`src/rtl/bcd_pkg.sv`:
```
`default_nettype none
// ---------------------------------------------------------------------------
// bcd_pkg : shared BCD types, limits and scan-state helpers.   Rev 1.0
// ---------------------------------------------------------------------------
package bcd_pkg;

  typedef logic [3:0] bcd_t;

  localparam bcd_t BCD_MAX    = 4'd9;
  localparam int   NUM_DIGITS = 4;

  typedef enum logic [1:0] {
    DIG0 = 2'd0,
    DIG1 = 2'd1,
    DIG2 = 2'd2,
    DIG3 = 2'd3
  } scan_state_e;

  function automatic scan_state_e next_scan(input scan_state_e s);
    case (s)
      DIG0:    next_scan = DIG1;
      DIG1:    next_scan = DIG2;
      DIG2:    next_scan = DIG3;
      default: next_scan = DIG0;
    endcase
  endfunction

endpackage : bcd_pkg
`default_nettype wire

```
`src/rtl/bcd_digit.sv`:
```
`default_nettype none
// ---------------------------------------------------------------------------
// bcd_digit : one decade (clear/load/inc/dec, carry+borrow). BCD_DOWN_COUNT_EN
// enables the decrement path.                                   Rev 1.0
// ---------------------------------------------------------------------------
module bcd_digit
  import bcd_pkg::*;
(
  input  logic       clk,
  input  logic       rst_n,
  input  logic       clear_i,
  input  logic       load_i,
  input  logic [3:0] load_val_i,
  input  logic       inc_i,
  input  logic       dec_i,
  output bcd_t       digit_o,
  output bcd_t       digit_d_o,
  output logic       inc_co_o,
  output logic       dec_co_o,
  output logic       load_err_o
);

  bcd_t digit_q;
  bcd_t digit_d;

  always_comb begin
    digit_d = digit_q;
    if (clear_i) begin
      digit_d = '0;
    end else if (load_i) begin
      digit_d = (load_val_i > BCD_MAX) ? '0 : load_val_i;
    end else if (inc_i) begin
      digit_d = (digit_q == BCD_MAX) ? '0 : digit_q + 4'd1;
`ifdef BCD_DOWN_COUNT_EN
    end else if (dec_i) begin
      digit_d = (digit_q == '0) ? BCD_MAX : digit_q - 4'd1;
`endif
    end
  end

  always_ff @(posedge clk or negedge rst_n) begin
    if (!rst_n) digit_q <= '0;
    else        digit_q <= digit_d;
  end

  assign digit_o    = digit_q;
  assign digit_d_o  = digit_d;
  assign inc_co_o   = inc_i && (digit_q == BCD_MAX);
  assign load_err_o = (load_val_i > BCD_MAX);

`ifdef BCD_DOWN_COUNT_EN
  assign dec_co_o = dec_i && (digit_q == '0);
`else
  logic unused_dec;
  assign unused_dec = dec_i;
  assign dec_co_o   = 1'b0;
`endif

endmodule : bcd_digit
`default_nettype wire

```
`src/rtl/bcd_scan_counter.sv`:
```
`default_nettype none
// ---------------------------------------------------------------------------
// bcd_scan_counter : 4-digit BCD counter with multiplexed 7-seg digit scan.
// Macro BCD_DOWN_COUNT_EN enables down counting via down_i.     Rev 1.0
// ---------------------------------------------------------------------------
module bcd_scan_counter
  import bcd_pkg::*;
#(
  parameter int SCAN_DIV = 1000
) (
  input  logic        clk,
  input  logic        rst_n,
  input  logic        en_i,
  input  logic        tick_i,
  input  logic        down_i,
  input  logic        clear_i,
  input  logic        load_i,
  input  logic [15:0] load_val_i,
  output logic [15:0] count_o,
  output logic        carry_o,
  output logic        load_err_o,
  output logic [3:0]  val_o,
  output logic [3:0]  an_o
);

  localparam int PW = (SCAN_DIV > 2) ? $clog2(SCAN_DIV) : 1;
  localparam logic [PW-1:0] PRE_LAST = PW'(SCAN_DIV - 1);

  logic w_step;
  logic w_up;
  logic w_dn;

  assign w_step = en_i && tick_i && !clear_i && !load_i;

`ifdef BCD_DOWN_COUNT_EN
  assign w_up = w_step && !down_i;
  assign w_dn = w_step &&  down_i;
`else
  logic unused_down;
  assign unused_down = down_i;
  assign w_up = w_step;
  assign w_dn = 1'b0;
`endif

  bcd_t w_dig_q  [NUM_DIGITS];
  bcd_t w_dig_d  [NUM_DIGITS];
  logic w_inc_ci [NUM_DIGITS];
  logic w_dec_ci [NUM_DIGITS];
  logic w_inc_co [NUM_DIGITS];
  logic w_dec_co [NUM_DIGITS];
  logic [NUM_DIGITS-1:0] w_err;

  assign w_inc_ci[0] = w_up;
  assign w_dec_ci[0] = w_dn;

  generate
    for (genvar i = 0; i < NUM_DIGITS; i++) begin : g_digit
      if (i > 0) begin : g_chain
        assign w_inc_ci[i] = w_inc_co[i-1];
        assign w_dec_ci[i] = w_dec_co[i-1];
      end
      bcd_digit u_digit (
        .clk        (clk),
        .rst_n      (rst_n),
        .clear_i    (clear_i),
        .load_i     (load_i),
        .load_val_i (load_val_i[4*i +: 4]),
        .inc_i      (w_inc_ci[i]),
        .dec_i      (w_dec_ci[i]),
        .digit_o    (w_dig_q[i]),
        .digit_d_o  (w_dig_d[i]),
        .inc_co_o   (w_inc_co[i]),
        .dec_co_o   (w_dec_co[i]),
        .load_err_o (w_err[i])
      );
      assign count_o[4*i +: 4] = w_dig_q[i];
    end
  endgenerate

  logic carry_q,    carry_d;
  logic load_err_q, load_err_d;

  // Wrap out of the top decade is the whole-counter wrap.
  assign carry_d    = w_inc_co[NUM_DIGITS-1] || w_dec_co[NUM_DIGITS-1];
  assign load_err_d = load_i && !clear_i && (|w_err);

  always_ff @(posedge clk or negedge rst_n) begin
    if (!rst_n) begin
      carry_q    <= 1'b0;
      load_err_q <= 1'b0;
    end else begin
      carry_q    <= carry_d;
      load_err_q <= load_err_d;
    end
  end

  assign carry_o    = carry_q;
  assign load_err_o = load_err_q;

  scan_state_e   state_q, state_d;
  logic [PW-1:0] pre_q;
  logic [3:0]    an_q;
  bcd_t          val_q;
  logic          w_adv;

  assign w_adv   = (pre_q == PRE_LAST);
  assign state_d = w_adv ? next_scan(state_q) : state_q;

  // val_o samples the next count so it tracks count_o on the same edge.
  always_ff @(posedge clk or negedge rst_n) begin
    if (!rst_n) begin
      state_q <= DIG0;
      pre_q   <= '0;
      an_q    <= 4'b1110;
      val_q   <= '0;
    end else begin
      state_q <= state_d;
      pre_q   <= w_adv ? '0 : pre_q + PW'(1);
      an_q    <= ~(4'b0001 << state_d);
      val_q   <= w_dig_d[state_d];
    end
  end

  assign an_o  = an_q;
  assign val_o = val_q;

endmodule : bcd_scan_counter
`default_nettype wire
```
`config.mk`:
```
export PLATFORM = asap7
export DESIGN_NAME = bcd_scan_counter
export DESIGN_NICKNAME = d
export VERILOG_FILES = /design/src/rtl/bcd_pkg.sv /design/src/rtl/bcd_digit.sv /design/src/rtl/bcd_scan_counter.sv
export SDC_FILE = /design/constraint.sdc
export NUM_CORES = 1
export LEC_CHECK = 0
export ABC_AREA = 1
export BUFFER_PORTS_ARGS = -buffer_cell BUFx2_ASAP7_75t_R
export CORE_UTILIZATION = 36
export CORNER = BC
export DETAILED_ROUTE_END_ITERATION = 8
export HOLD_SLACK_MARGIN = 10.0
export PLACE_DENSITY = 0.62
export SKIP_CTS_REPAIR_TIMING = 1
export SYNTH_ARGS = -nofsm -noshare
export SYNTH_HDL_FRONTEND = slang
export SYNTH_SLANG_ARGS = --single-unit
export TNS_END_PERCENT = 10
```
`constraint.sdc`:
```
# times in ps, capacitances in fF
create_clock -name clk -period 504 [get_ports clk]
set_input_delay 25.2 -clock clk [delete_from_list [all_inputs] [get_ports clk]]
set_output_delay 25.2 -clock clk [all_outputs]
set_load 1 [all_outputs]
```
# Word-level counts from Yosys, hierarchy flattened
# Index checks and enable logic that the tools add are counted.
[totals]
ff_bits = 38
elab_cells = 69
input_bits = 23
[op_classes]
shift = 1
n_mux = 26
add_sub_neg = 5
reduce_logical = 13
order_cmp = 5
n_eq_ne = 7
bitwise = 2
[op_table]
columns = ["op", "n"]
rows = [
  ["two-way mux 4 bit", 22],
  ["adder 4 x 1 -> 4 bit (second input constant)", 4],
  ["== test 4 bit (second input constant)", 4],
  ["> comparator 4 bit (second input constant)", 4],
  ["adder 10 x 1 -> 10 bit (second input constant)", 1],
  ["== test 10 bit (second input constant)", 1],
  ["two-way mux 10 bit", 1],
  ["logical AND 1 bit", 9],
  ["binary-select mux 4 bit (select 2 bit)", 1],
  ["case mux 2 bit (3 select lines)", 1],
  ["NOT 4 bit", 1],
  ["OR reduction 4 bit", 1],
  ["<< shifter 1 x 2 -> 4 bit (first input constant)", 1],
  ["greater-or-equal comparator 3 bit (second input constant)", 1],
  ["NOT 2 -> 3 bit", 1],
  ["== test 2 x 1 -> 1 bit (second input constant)", 1],
  ["== test 2 bit (second input constant)", 1],
  ["logical NOT 1 bit", 2],
  ["logical NOT 2 bit", 1],
  ["two-way mux 2 bit", 1],
]

# Longest topological paths before layout
# Gate-level depths: netlist of run 1.
[logic_depth]
word_depth = 12
depth_mapped = 11

# By module
# A second synthesis of run 1 with hierarchy kept.
[unflattened]
cells_unflattened = 309
hier_area_um2 = 41.174
[by_module_without_submodules]
columns = ["mod", "n_inst", "cells_per_inst", "area_each_um2"]
rows = [
  ["bcd_scan_counter", 1, 142, 20.091],
  ["bcd_digit at g_digit[1].u_digit ...", 3, 42, 5.365],
  ["bcd_digit at g_digit[0].u_digit", 1, 41, 4.986],
]

# Worst setup path after synthesis of run 1
# OpenSTA, ideal clock, no wires.
[synth_path]
path_kind = "reg-to-reg"
start = "register pre_q[0]"
end = "register val_q[3], in the netlist val_o[3]"
synth_period_minus_slack_ps = 211.4
t_arrival_ps = 196.0
setup_slack_ps = 292.6
stages_incl_launch_ff = 10
required_ps = 488.7
n_path_buf = 0
path_cell_list = "DFFASRHQNx1 NOR2x2 NAND2x2 NOR2x2 NAND2x2 XOR2x2 OAI21x1 NOR2x1 NOR2x1 NAND3x1"
[synth_via]
elab_chain_len = 6
[synth_rtl]
columns = ["item", "line", "rtl"]
rows = [
  ["start, declared", "bcd_scan_counter.sv:101", "logic [PW-1:0] pre_q;"],
  ["start signal, assigned", "bcd_scan_counter.sv:118", "pre_q <= w_adv ? '0 : pre_q + PW'(1);"],
  ["== test 10 bit", "bcd_scan_counter.sv:106", "assign w_adv = (pre_q == PRE_LAST);"],
  ["two-way mux 2 bit", "bcd_scan_counter.sv:107", "assign state_d = w_adv ? next_scan(state_q) : state_q;"],
  ["NOT 2 -> 3 bit (not written as such)", "bcd_scan_counter.sv:120", "val_q <= w_dig_d[state_d];"],
  ["binary-select mux 4 bit (select 2 bit)", "bcd_scan_counter.sv:120", ""],
  ["two-way mux 4 bit (not written as such) (2 in a row)", "bcd_scan_counter.sv:120", ""],
  ["end signal, assigned", "bcd_scan_counter.sv:120", ""],
  ["end, declared", "bcd_scan_counter.sv:103", "bcd_t val_q;"],
]
# No other way between the ends. The select of a mux whose other input is x is not followed.

# Worst setup path in the final report of run 1
# Same ends and word-level chain as after synthesis.

==> key figures, run 1 <==
Floorplan
  – # IOs: about 50
  – Die X-Extent: ~12 µm
  – CORE AREA: about 110 µm²
  – Row cnt: 38
  – Die area: 153 µm²
  – Starting density of the core: 0.365
  – Die height: about 12 µm

Timing
  – Period minus WS final: around 230 ps
  – Fin. max-slew vios: 0
  – Slew headroom: 0.598
  – Final setup fails: 0
  – Post-Route Setup TNS: 0 ps
  – Final period util: 0.465
  – Skew final: approximately 3.4 ps
  – Final hold violations: 0
  – Fmax: about 4.3 GHz
  – Unrepaired setup endpoints after global routing: false
  – Worst-margin pin slew: ~130 ps

Layout
  – Synth-to-Final Area Change: 22.4%
  – Fill cells: 544
  – Post-layout nets: approximately 420
  – Fraction of layout instances using a drive strength above 1: 0.273
  – Reg area: 14.4 µm²
  – Fin cells: 476
  – Area of the multi-input gates: 20.7 µm²
  – N_diodes: 0
  – Cell area after layout: 47.3 µm²

Route
  – DRC viols: 0
  – Iter 0 DRT Violations: 50
  – Post-route ant nets: 0
  – Pre-antenna DRT Iters: 3
  – Routed wire length: 752 µm
  – Detailed-route via count: roughly 2,700
  – Routed wire per std cell: 1.58 µm
  – Vias/cell: ~5.7

Pwr
  – Pleak: roughly 23 nW
  – Combinational Power Share: 0.201
  – Int Pwr: approximately 0.00013 W
  – Maximum vdd ir drop: between 1 and 1.5 mV
  – Total power: roughly 0.00019 W
  – Clk pwr share: 0.395
  – NetSw: approximately 0.000063 W
  – Sw Ratio: 0.333
  – Seq pwr share: 0.404
  – Pwr Density: a little over 4000 nW/µm²

Yosys
  – Post-Syn Area: between 30 and 40 µm²
  – Ys Warns: 1
  – Top_reg_cell synth: DFFASRHQNx1
  – Synth unique cells: 27
  – Ys async rst share: 1.00
  – Syn_area_per_cell: around 0.13 µm²
  – Post-synthesis sequential area ratio: 0.373
  – #FFs+latches synth: 38
  – Syn Inst Count: ~300

Placement
  – Dpl hpwl: between 600 and 700 µm
  – Area of placed instances: around 45 µm²
  – Post-Place Cells: ~450
  – Routability congestion estimate: about 0.51
  – Port Buffers: 47

Global routing
  – Largest net degree at the start of global routing: 39
  – First-pass GRT wire length: 1210 µm
  – Vias in the first global route: approximately 2,600
  – Total gr overflow: 0
  – Total track usage: 0.0624

Critical path
  – Setup crit start kind: register
  – Worst EP required: around 530 ps
  – CP Class: reg2reg
  – Critical Path Fanout Max: 9
  – Critical path arrival: approximately 260 ps
  – Critical path capture point type: register

CTS
  – CTS Buffer Depth: 2
  – Clock Sinks: 38
  – Cts bufs inserted: 5
  – Clk root buf: BUFx2
  – Worst-Skew Late Latency: 40 ps
  – H-tree Lvls: 2
  – Clk slew on worst S/H paths: between 20 and 30 ps
  – CTS tree: done

Run
  – Max Cap Violations: 0

Worst hold path
  – Hold Crit Class: in2reg

Outcome
  – Status: finished, final reports clean
-- cells by family (layout without fill, tap and decap cells) --
group	after synthesis	count (layout)	share of synthesized area
AND/OR/NAND/NOR	130	130	0.352
AO/OA/AOI/OAI	52	52	0.153
XOR/XNOR	8	8	0.0332
flip-flops	38	38	0.373
other	1	38	0.00113
buffers and inverters	68	134	0.0884
-- synth_stat cells (all sizes together) (4+ instances only) --
cell type / count / area [µm²]
AND2: 7 / 0.612
AND3: 14 / 1.22
AO21: 5 / 0.437
AOI21: 16 / 1.87
DFFASRHQN: 38 / 14.4
INV: 65 / 2.93
NAND2: 40 / 3.85
NAND3: 11 / 1.90
NOR2: 43 / 4.17
OA21: 4 / 0.408
OAI21: 26 / 3.03
OR4: 8 / 0.816
XOR2: 7 / 1.12
-- critical path, stage by stage (launching register included) --
cell and delay, ps:
DFFASRHQNx1 59, NOR2x2 18, NAND2x2 14, NOR2x2 11, NAND2x2 21, XOR2x2 39
OAI21x1 19, NOR2x1 12, NOR2x1 13, NAND3x1 10
-- power groups by stage --
stage,sequential [W],clock (W),combinational (W)
after global routing,0.0000771,0.0000794,0.0000405
after floorplan,0.0000787,0,0.0000253
after global placement,0.0000792,0,0.0000361
after detailed placement,0.0000793,0,0.0000363
final,0.0000769,0.0000751,0.0000383
after CTS,0.0000769,0.0000763,0.0000364
-- state kept, by name (all words and copies together), names as in the netlist --
name and count:
an_o 4, val_o 4, state_q 2, load_err_o 1, pre_q 10, g_digit.u_digit.digit_o 16, carry_o 1
-- routing by layer --
layer  track usage  wire [µm]
M7               0          0
M6               0          0
M5          0.0137         21
M4          0.0198         67
M3           0.130        384
M2           0.140        278
-- worst paths after layout --
kind,start,endpoint,slack [ps],cells past startpoint
min,load_val_i[14],g_digit[3].u_digit.digit_o[2]$_DFF_PN0_,11,4
min reg2reg,pre_q[0]$_DFF_PN0_,pre_q[0]$_DFF_PN0_,42,0
max reg2reg,pre_q[0]$_DFF_PN0_,val_o[3]$_DFF_PN0_,270,9
max,pre_q[0]$_DFF_PN0_,val_o[3]$_DFF_PN0_,270,9
max in group asynchronous,rst_n,an_o[1]$_DFF_PN1_,434,2
min in group asynchronous,rst_n,pre_q[0]$_DFF_PN0_,15,2
-- cells in the final DEF, fill, tap and decap left out --
cell type,n
AND2x2,7
AND3x1,14
AND4x1,3
AO21x1,5
AOI21x1,16
BUFx12,1
BUFx2,67
BUFx8,1
DFFASRHQNx1,38
INVx1,59
INVx2,6
NAND2x1,34
NAND2x2,6
NAND3x1,10
NAND3x2,1
NOR2x1,36
NOR2x2,7
NOR3x1,2
NOR3x2,1
OA21x2,4
OAI21x1,26
OAI22x1,1
OR3x1,1
OR4x1,8
TIEHIx1,38
XNOR2x2,1
XOR2x2,7
-- area by class of cell --
type / instances / area share
repair buffers: 61 / 0.0941
tie cells: 38 / 0.0352
flip-flops and latches: 38 / 0.305
inverters: 65 / 0.0620
multi-input cells: 190 / 0.439
well taps: 76 / 0.0469
clock buffers: 8 / 0.0179
-- through the flow --
| step | hold slack [ps] | setup slack [ps] | util |
|---|---|---|---|
| floorplan | -0.592 | 293 | - |
| global placement | 43.5 | 265 | 0.429 |
| detailed placement | 44.5 | 263 | 0.429 |
| CTS | 2.72 | 270 | 0.437 |
| global route | 10.1 | 261 | 0.447 |
| finish | 11.5 | 270 | 0.447 |
Power figures use the tool's default switching activity.
==> run 2: changes to the inputs <==
==> constraint.sdc (replaced) <==
# times in ps, capacitances in fF
create_clock -name clk -period 220 [get_ports clk]
set_input_delay 11 -clock clk [delete_from_list [all_inputs] [get_ports clk]]
set_output_delay 11 -clock clk [all_outputs]
set_load 1 [all_outputs]
==> run 2 against run 1 <==
Against the previous run:
- critical path type unchanged
- setup slack worse by 260 ps
- clock power rose by 84%
- sequential share of layout area shrank 2.7 points
- global-route usage is essentially flat
- register-to-register slack worse by 260 ps
- largest cell class unchanged
- largest power group unchanged
- critical path depth down 1
- clock skew increased by 0.78 ps
- sequential cell count stayed put
==> key figures, run 2 (synthesis gave the netlist of run 1 again) <==
Outcome
  – Status: finished, final reports clean

Pwr
  – Pleak: 27.8 nW
  – Pwr Density: ~8000 nW/µm²
  – Maximum vdd ir drop: 2.73 mV

Timing
  – Final hold violations: 0
  – Final period util: 0.966
  – Post-Route Setup TNS: 0 ps
  – Slew headroom: 0.641
  – Final setup fails: 0
  – Skew final: 4.14 ps
  – Fin. max-slew vios: 0
  – Fmax: roughly 4.7 GHz
  – Worst-margin pin slew: around 110 ps
  – Period minus WS final: around 210 ps
  – Hold slack final: roughly 9.4 ps
  – Final setup margin: ~7.4 ps
  – Unrepaired setup endpoints after global routing: true

Floorplan
  – Die height: 12.4 µm
  – Die area: 153 µm²
  – CORE AREA: approximately 110 µm²
  – # IOs: a little under 50
  – Row cnt: 38
  – Starting density of the core: 0.365
  – Die X-Extent: between 10 and 15 µm

CTS
  – CTS Buffer Depth: 2
  – Clk root buf: BUFx2
  – Worst-Skew Late Latency: between 40 and 50 ps
  – Cts bufs inserted: 5
  – Clk slew on worst S/H paths: 29 ps
  – H-tree Lvls: 2
  – Clock Sinks: 38
  – CTS tree: done

Critical path
  – Most common cell type on the critical path: NAND2x1
  – Worst EP required: between 200 and 250 ps
  – Worst setup endpoint: val_o[0]$_DFF_PN0_
  – CP startpoint: g_digit[1].u_digit.digit_o[2]$_DFF_PN0_
  – R2R cell count: 8
  – Crit path cell chain: INVx2 > NOR2x1 > NAND2x1 > NOR3x2 > AO21x1 > OAI21x1 > NAND2x1 > NAND3x1
  – Worst r2r dst: val_o[0]$_DFF_PN0_
  – Reg2Reg Setup Slack: ~7.4 ps
  – Critical Path Fanout Max: 7
  – Reg-to-reg startpoint: g_digit[1].u_digit.digit_o[2]$_DFF_PN0_
  – Setup crit start kind: register
  – Critical path arrival: about 240 ps
  – Max stage delay on crit path: about 53 ps
  – Slowest stage cell on the critical path: DFFASRHQNx1
  – Critical path capture point type: register
  – CP Class: reg2reg

Route
  – M4 WL post-DR: 64 µm
  – Pre-antenna DRT Iters: 2
  – Detailed-route via count: 2,958
  – Routed wire length: 797 µm
  – Wire length on M2: 301 µm
  – DRC viols: 0
  – Max layer used: M5
  – Post-route ant nets: 0
  – Routed wire per std cell: roughly 1.5 µm
  – M3 wire len: 408 µm
  – Iter 0 DRT Violations: 36
  – Vias/cell: 5.52

Layout
  – Post-layout nets: 482
  – Fin util: 0.490
  – Synth-to-Final Area Change: 34.4%
  – Most common cell after layout, fill and taps aside: BUFx2
  – Max FFs per register: 16
  – Most frequent cells in the layout: 104 x BUFx2, 59 x INVx1, 38 x DFFASRHQNx1, 38 x TIEHIx1, 36 x NOR2x1
  – N_diodes: 0
  – Fraction of layout instances using a drive strength above 1: 0.372

Run
  – Max Cap Violations: 0

Global routing
  – First-pass GRT wire length: 1230 µm
  – Total gr overflow: 0
  – Total track usage: 0.0627
  – Largest net degree at the start of global routing: 39
  – Vias in the first global route: ~2,600

Placement
  – Dpl hpwl: 631 µm
  – Port Buffers: 47
  – Routability congestion estimate: roughly 0.52
  – Setup slack at placement: a little under 9 ps

Worst hold path
  – Hold Crit Class: in2reg
## run 2: cell count changes in the layout (fill, tap and decap cells not counted), sizes merged
cell,change
BUF,+57
INV,+3
## run 2: worst max-delay path, delay by kind of cell (launching register included)
kind	cells	cell delay (ps)
AOI/OAI and AO/OA	2	40
DFF	1	53
and+or+nand+nor	5	88
buffers and inverters	1	14
## run 2: report_power, final
| part | internal, W | switching [W] | leakage (nW) |
|---|---|---|---|
| logic | 0.0000482 | 0.0000603 | 23.4 |
| registers | 0.000170 | 0.00000446 | 4.06 |
| clock network | 0.0000402 | 0.0000979 | 0.397 |
| total | 0.000258 | 0.000163 | 27.8 |
## run 2: worst min-delay path by stage
stage	startpoint	to	slack (ps)	depth (start not counted)
global placement	load_val_i[8]	g_digit[2].u_digit.digit_o[0]$_DFF_PN0_	34	3
CTS	load_val_i[8]	g_digit[2].u_digit.digit_o[0]$_DFF_PN0_	-14	3
finish	load_val_i[6]	g_digit[1].u_digit.digit_o[2]$_DFF_PN0_	9	5
detailed placement	load_val_i[8]	g_digit[2].u_digit.digit_o[0]$_DFF_PN0_	33	3
floorplan	rst_n	an_o[1]$_DFF_PN1_	-15	0
global route	load_i	val_o[0]$_DFF_PN0_	10	6
## run 2: cell type report
| cell class | instances | area [µm²] |
|---|---|---|
| tap | 76 | 2.22 |
| fill | 576 | 53.9 |
| timing repair buffer | 121 | 9.14 |
| sequential | 38 | 14.4 |
| inverter | 65 | 2.93 |
| clock inverter | 3 | 0.248 |
| tie | 38 | 1.66 |
| multi-input combinational | 190 | 20.9 |
| clock buffer | 5 | 0.365 |
## run 2: per-stage QoR
stage	instance area [µm²]	std cells	total power [W]
after global routing	51.9	536	0.000437
after global placement	47.0	473	0.000270
after detailed placement	47.0	473	0.000270
after floorplan	40.2	334	0.000238
final	51.9	536	0.000421
after CTS	47.7	481	0.000406
## run 2: per-layer routing
layer	vias up	GRT usage
M5	0	0.0175
M2	1598	0.141
M7	-	0
M4	30	0.0156
M6	0	0
M1	1208	-
M3	122	0.131
==> run 3: changes to the inputs <==
--- a/config.mk
+++ b/config.mk
@@ -5,8 +5,9 @@
 export SDC_FILE = /design/constraint.sdc
 export NUM_CORES = 1
 export LEC_CHECK = 0
-export ABC_AREA = 1
+export ABC_AREA = 0
 export BUFFER_PORTS_ARGS = -buffer_cell BUFx2_ASAP7_75t_R
+export CORE_MARGIN = 1
 export CORE_UTILIZATION = 36
 export CORNER = BC
 export DETAILED_ROUTE_END_ITERATION = 8
==> run 3 against run 2 <==
Against the previous run:
- the flow now finishes with violations (setup timing)
- wire length rose by 6.5%
- design area shrank 7.6%
- setup slack got worse by 12 ps
- non-clock buffer count is 7 lower
- global-route usage grew 0.77 points
- critical path depth shrank 2
- total power increased by 7.4%
- register-to-register slack got worse by 12 ps
- core utilization grew 0.87 points
- fmax is 5.4% lower
- critical endpoint is now val_o[2]$_DFF_PN0_
==> key figures, run 3 <==
Critical path
  – Critical Path Fanout Max: 5
  – Max stage delay on crit path: around 53 ps
  – Setup crit start kind: register
  – Most common cell type on the critical path: OR5x1
  – Worst EP required: 254 ps
  – Slowest stage cell on the critical path: DFFASRHQNx1
  – Crit path cell chain: INVx4 > OR5x1 > OR5x1 > OR3x1 > AO32x2 > AO221x2
  – CP Class: reg2reg
  – Reg-to-reg startpoint: g_digit[1].u_digit.digit_o[1]$_DFF_PN0_
  – Critical path arrival: roughly 260 ps
  – Critical path capture point type: register
  – CP startpoint: g_digit[1].u_digit.digit_o[1]$_DFF_PN0_

Route
  – Pre-antenna DRT Iters: 4
  – Detailed-route via count: approximately 3,000
  – Iter 0 DRT Violations: 50
  – Post-route ant nets: 0
  – Routed wire per std cell: about 1.8 µm
  – DRC viols: 0
  – Routed wire length: ~850 µm
  – Vias/cell: 6.37

Timing
  – Final setup margin: -4.72 ps
  – Hold slack final: around 9.2 ps
  – Final hold violations: 0
  – Final period util: 1.02
  – Period minus WS final: 225 ps
  – Post-Route Setup TNS: -5.28 ps
  – Unrepaired setup endpoints after global routing: true
  – Final setup fails: 2
  – Fin. max-slew vios: 0
  – Worst-margin pin slew: between 100 and 150 ps
  – Slew headroom: 0.648
  – Fmax: ~4.5 GHz
  – Skew final: 4.71 ps

Placement
  – Routability congestion estimate: about 0.56
  – Port Buffers: 47
  – Dpl hpwl: roughly 630 µm
  – Area of placed instances: 44.5 µm²

Global routing
  – First-pass GRT wire length: approximately 1300 µm
  – Total track usage: 0.0704
  – Total gr overflow: 0
  – Largest net degree at the start of global routing: 39
  – Vias in the first global route: 2,793

Layout
  – Cell area after layout: 48.0 µm²
  – Fraction of layout instances using a drive strength above 1: 0.469
  – Synth-to-Final Area Change: 34.7%
  – Fin util: 0.499
  – Most common cell after layout, fill and taps aside: BUFx2
  – Fill cells: between 500 and 600
  – Max FFs per register: 16
  – Most frequent cells in the layout: 89 x BUFx2, 38 x DFFASRHQNx1, 38 x TIEHIx1, 35 x INVx1, 29 x BUFx3
  – N_diodes: 0
  – Post-layout nets: between 400 and 500

CTS
  – Clock Sinks: 38
  – CTS Buffer Depth: 2
  – Cts bufs inserted: 5
  – Clk root buf: BUFx2
  – H-tree Lvls: 2
  – CTS tree: done
  – Clk slew on worst S/H paths: around 27 ps
  – Worst-Skew Late Latency: 39 ps

Floorplan
  – Starting density of the core: 0.371
  – # IOs: roughly 50
  – Die height: around 12 µm
  – CORE AREA: around 96 µm²
  – Die area: roughly 140 µm²
  – Row cnt: 36
  – Die X-Extent: approximately 12 µm

Yosys
  – Syn Inst Count: between 200 and 300
  – Top_reg_cell synth: DFFASRHQNx1
  – Post-synth top area share: 0.405
  – Syn_area_per_cell: between 0.1 and 0.15 µm²
  – Post-synth top area cell: DFFASRHQNx1
  – Most frequent cells after synthesis: 38 x DFFASRHQNx1, 35 x INVx1, 17 x OR3x1
  – Post-synthesis sequential area ratio: 0.405
  – Synth unique cells: 44
  – #FFs+latches synth: 38
  – Ys async rst share: 1.00
  – Count leader, synth: DFFASRHQNx1
  – Ys Warns: 1
  – Ranking of synthesized cells by area: DFFASRHQNx1 40%, INVx1 4.3%, OR3x1 4.2%
  – Post-Syn Area: 35.6 µm²

Pwr
  – Clk pwr share: 0.381
  – Total power: ~0.00045 W
  – Pwr Density: approximately 9400 nW/µm²
  – Seq pwr share: 0.390
  – Maximum vdd ir drop: about 2.9 mV
  – Combinational Power Share: 0.230
  – Pleak: 27.1 nW
  – NetSw: between 0.0001 and 0.00015 W
  – Int Pwr: around 0.00031 W
  – Sw Ratio: 0.318

Worst hold path
  – Hold Crit Class: in2reg
  – Hold_sp: load_i

Run
  – Max Cap Violations: 0

Outcome
  – Status: finished, violations left
  – Failing checks: setup timing
==> run 3: cell types whose count changed in the layout (fill, tap and decap cells not counted), moves of 15 or more <==
cell / previous run / this run
OR3x1: 1 / 17
INVx1: 59 / 35
NOR2x1: 36 / 11
OAI21x1: 26 / 5
NAND2x1: 33 / 10
BUFx2: 104 / 89
==> run 3: logic make-up after synthesis <==
family | count (synthesis) | synth area share
other | 1 | 0.00123
AND/OR/NAND/NOR | 107 | 0.287
AO/OA/AOI/OAI | 51 | 0.188
buffers and inverters | 54 | 0.0827
XOR/XNOR | 8 | 0.0369
flip-flops | 38 | 0.405
==> run 3: layout make-up <==
| cell class | count | area [µm²] | share of cell area |
|---|---|---|---|
| multi-input combinational | 166 | 18.2 | 0.380 |
| clock buffer | 8 | 0.846 | 0.0176 |
| tap | 72 | 2.10 | 0.0438 |
| sequential | 38 | 14.4 | 0.300 |
| inverter | 39 | 1.82 | 0.0380 |
| timing repair buffer | 114 | 8.88 | 0.185 |
| tie | 38 | 1.66 | 0.0347 |
==> run 3: worst paths after layout <==
check	to	slack [ps]	depth (start not counted)
min in group asynchronous	an_o[2]$_DFF_PN1_	11	5
hold / removal	load_err_o$_DFF_PN0_	9	4
max in group asynchronous	g_digit[3].u_digit.digit_o[1]$_DFF_PN0_	160	5
hold reg to reg	pre_q[7]$_DFF_PN0_	40	1
setup / recovery	val_o[2]$_DFF_PN0_	-5	6
setup reg to reg	val_o[2]$_DFF_PN0_	-5	6
==> run 3: power groups by stage <==
stage	logic, W	clock network [W]	registers [W]
after global placement	0.0000894	0	0.000181
after CTS	0.0000898	0.000175	0.000176
final	0.000104	0.000172	0.000176
after detailed placement	0.0000896	0	0.000182
after global routing	0.000109	0.000183	0.000177
after floorplan	0.0000520	0	0.000182
==> run 3: metal layers <==
metal  track usage  part of all wire  routed length (µm)  vias up
M6               0                 0                   0        0
M2           0.160              0.37                 311     1633
M1               -                 -                   -     1167
M5          0.0173             0.031                  26        0
M3           0.147              0.52                 438      185
M4          0.0181             0.087                  74       42
M7               0                 0                   0        -
==> run 3: through the flow <==
stage | instances | setup WS (ps)
3_5_place_dp | 431 | 2.79
6_report | 475 | -4.72
5_1_grt | 475 | -7.19
3_3_place_gp | 431 | 3.32
4_1_cts | 439 | -2.62
2_1_floorplan | 296 | -8.16
==> run 3: critical path, delay by kind of cell, from the launching register on <==
family / cells / cell delay (ps)
AND/OR/NAND/NOR: 3 / 108
AO/OA/AOI/OAI: 2 / 51
flip-flops: 1 / 53
buffers and inverters: 1 / 6
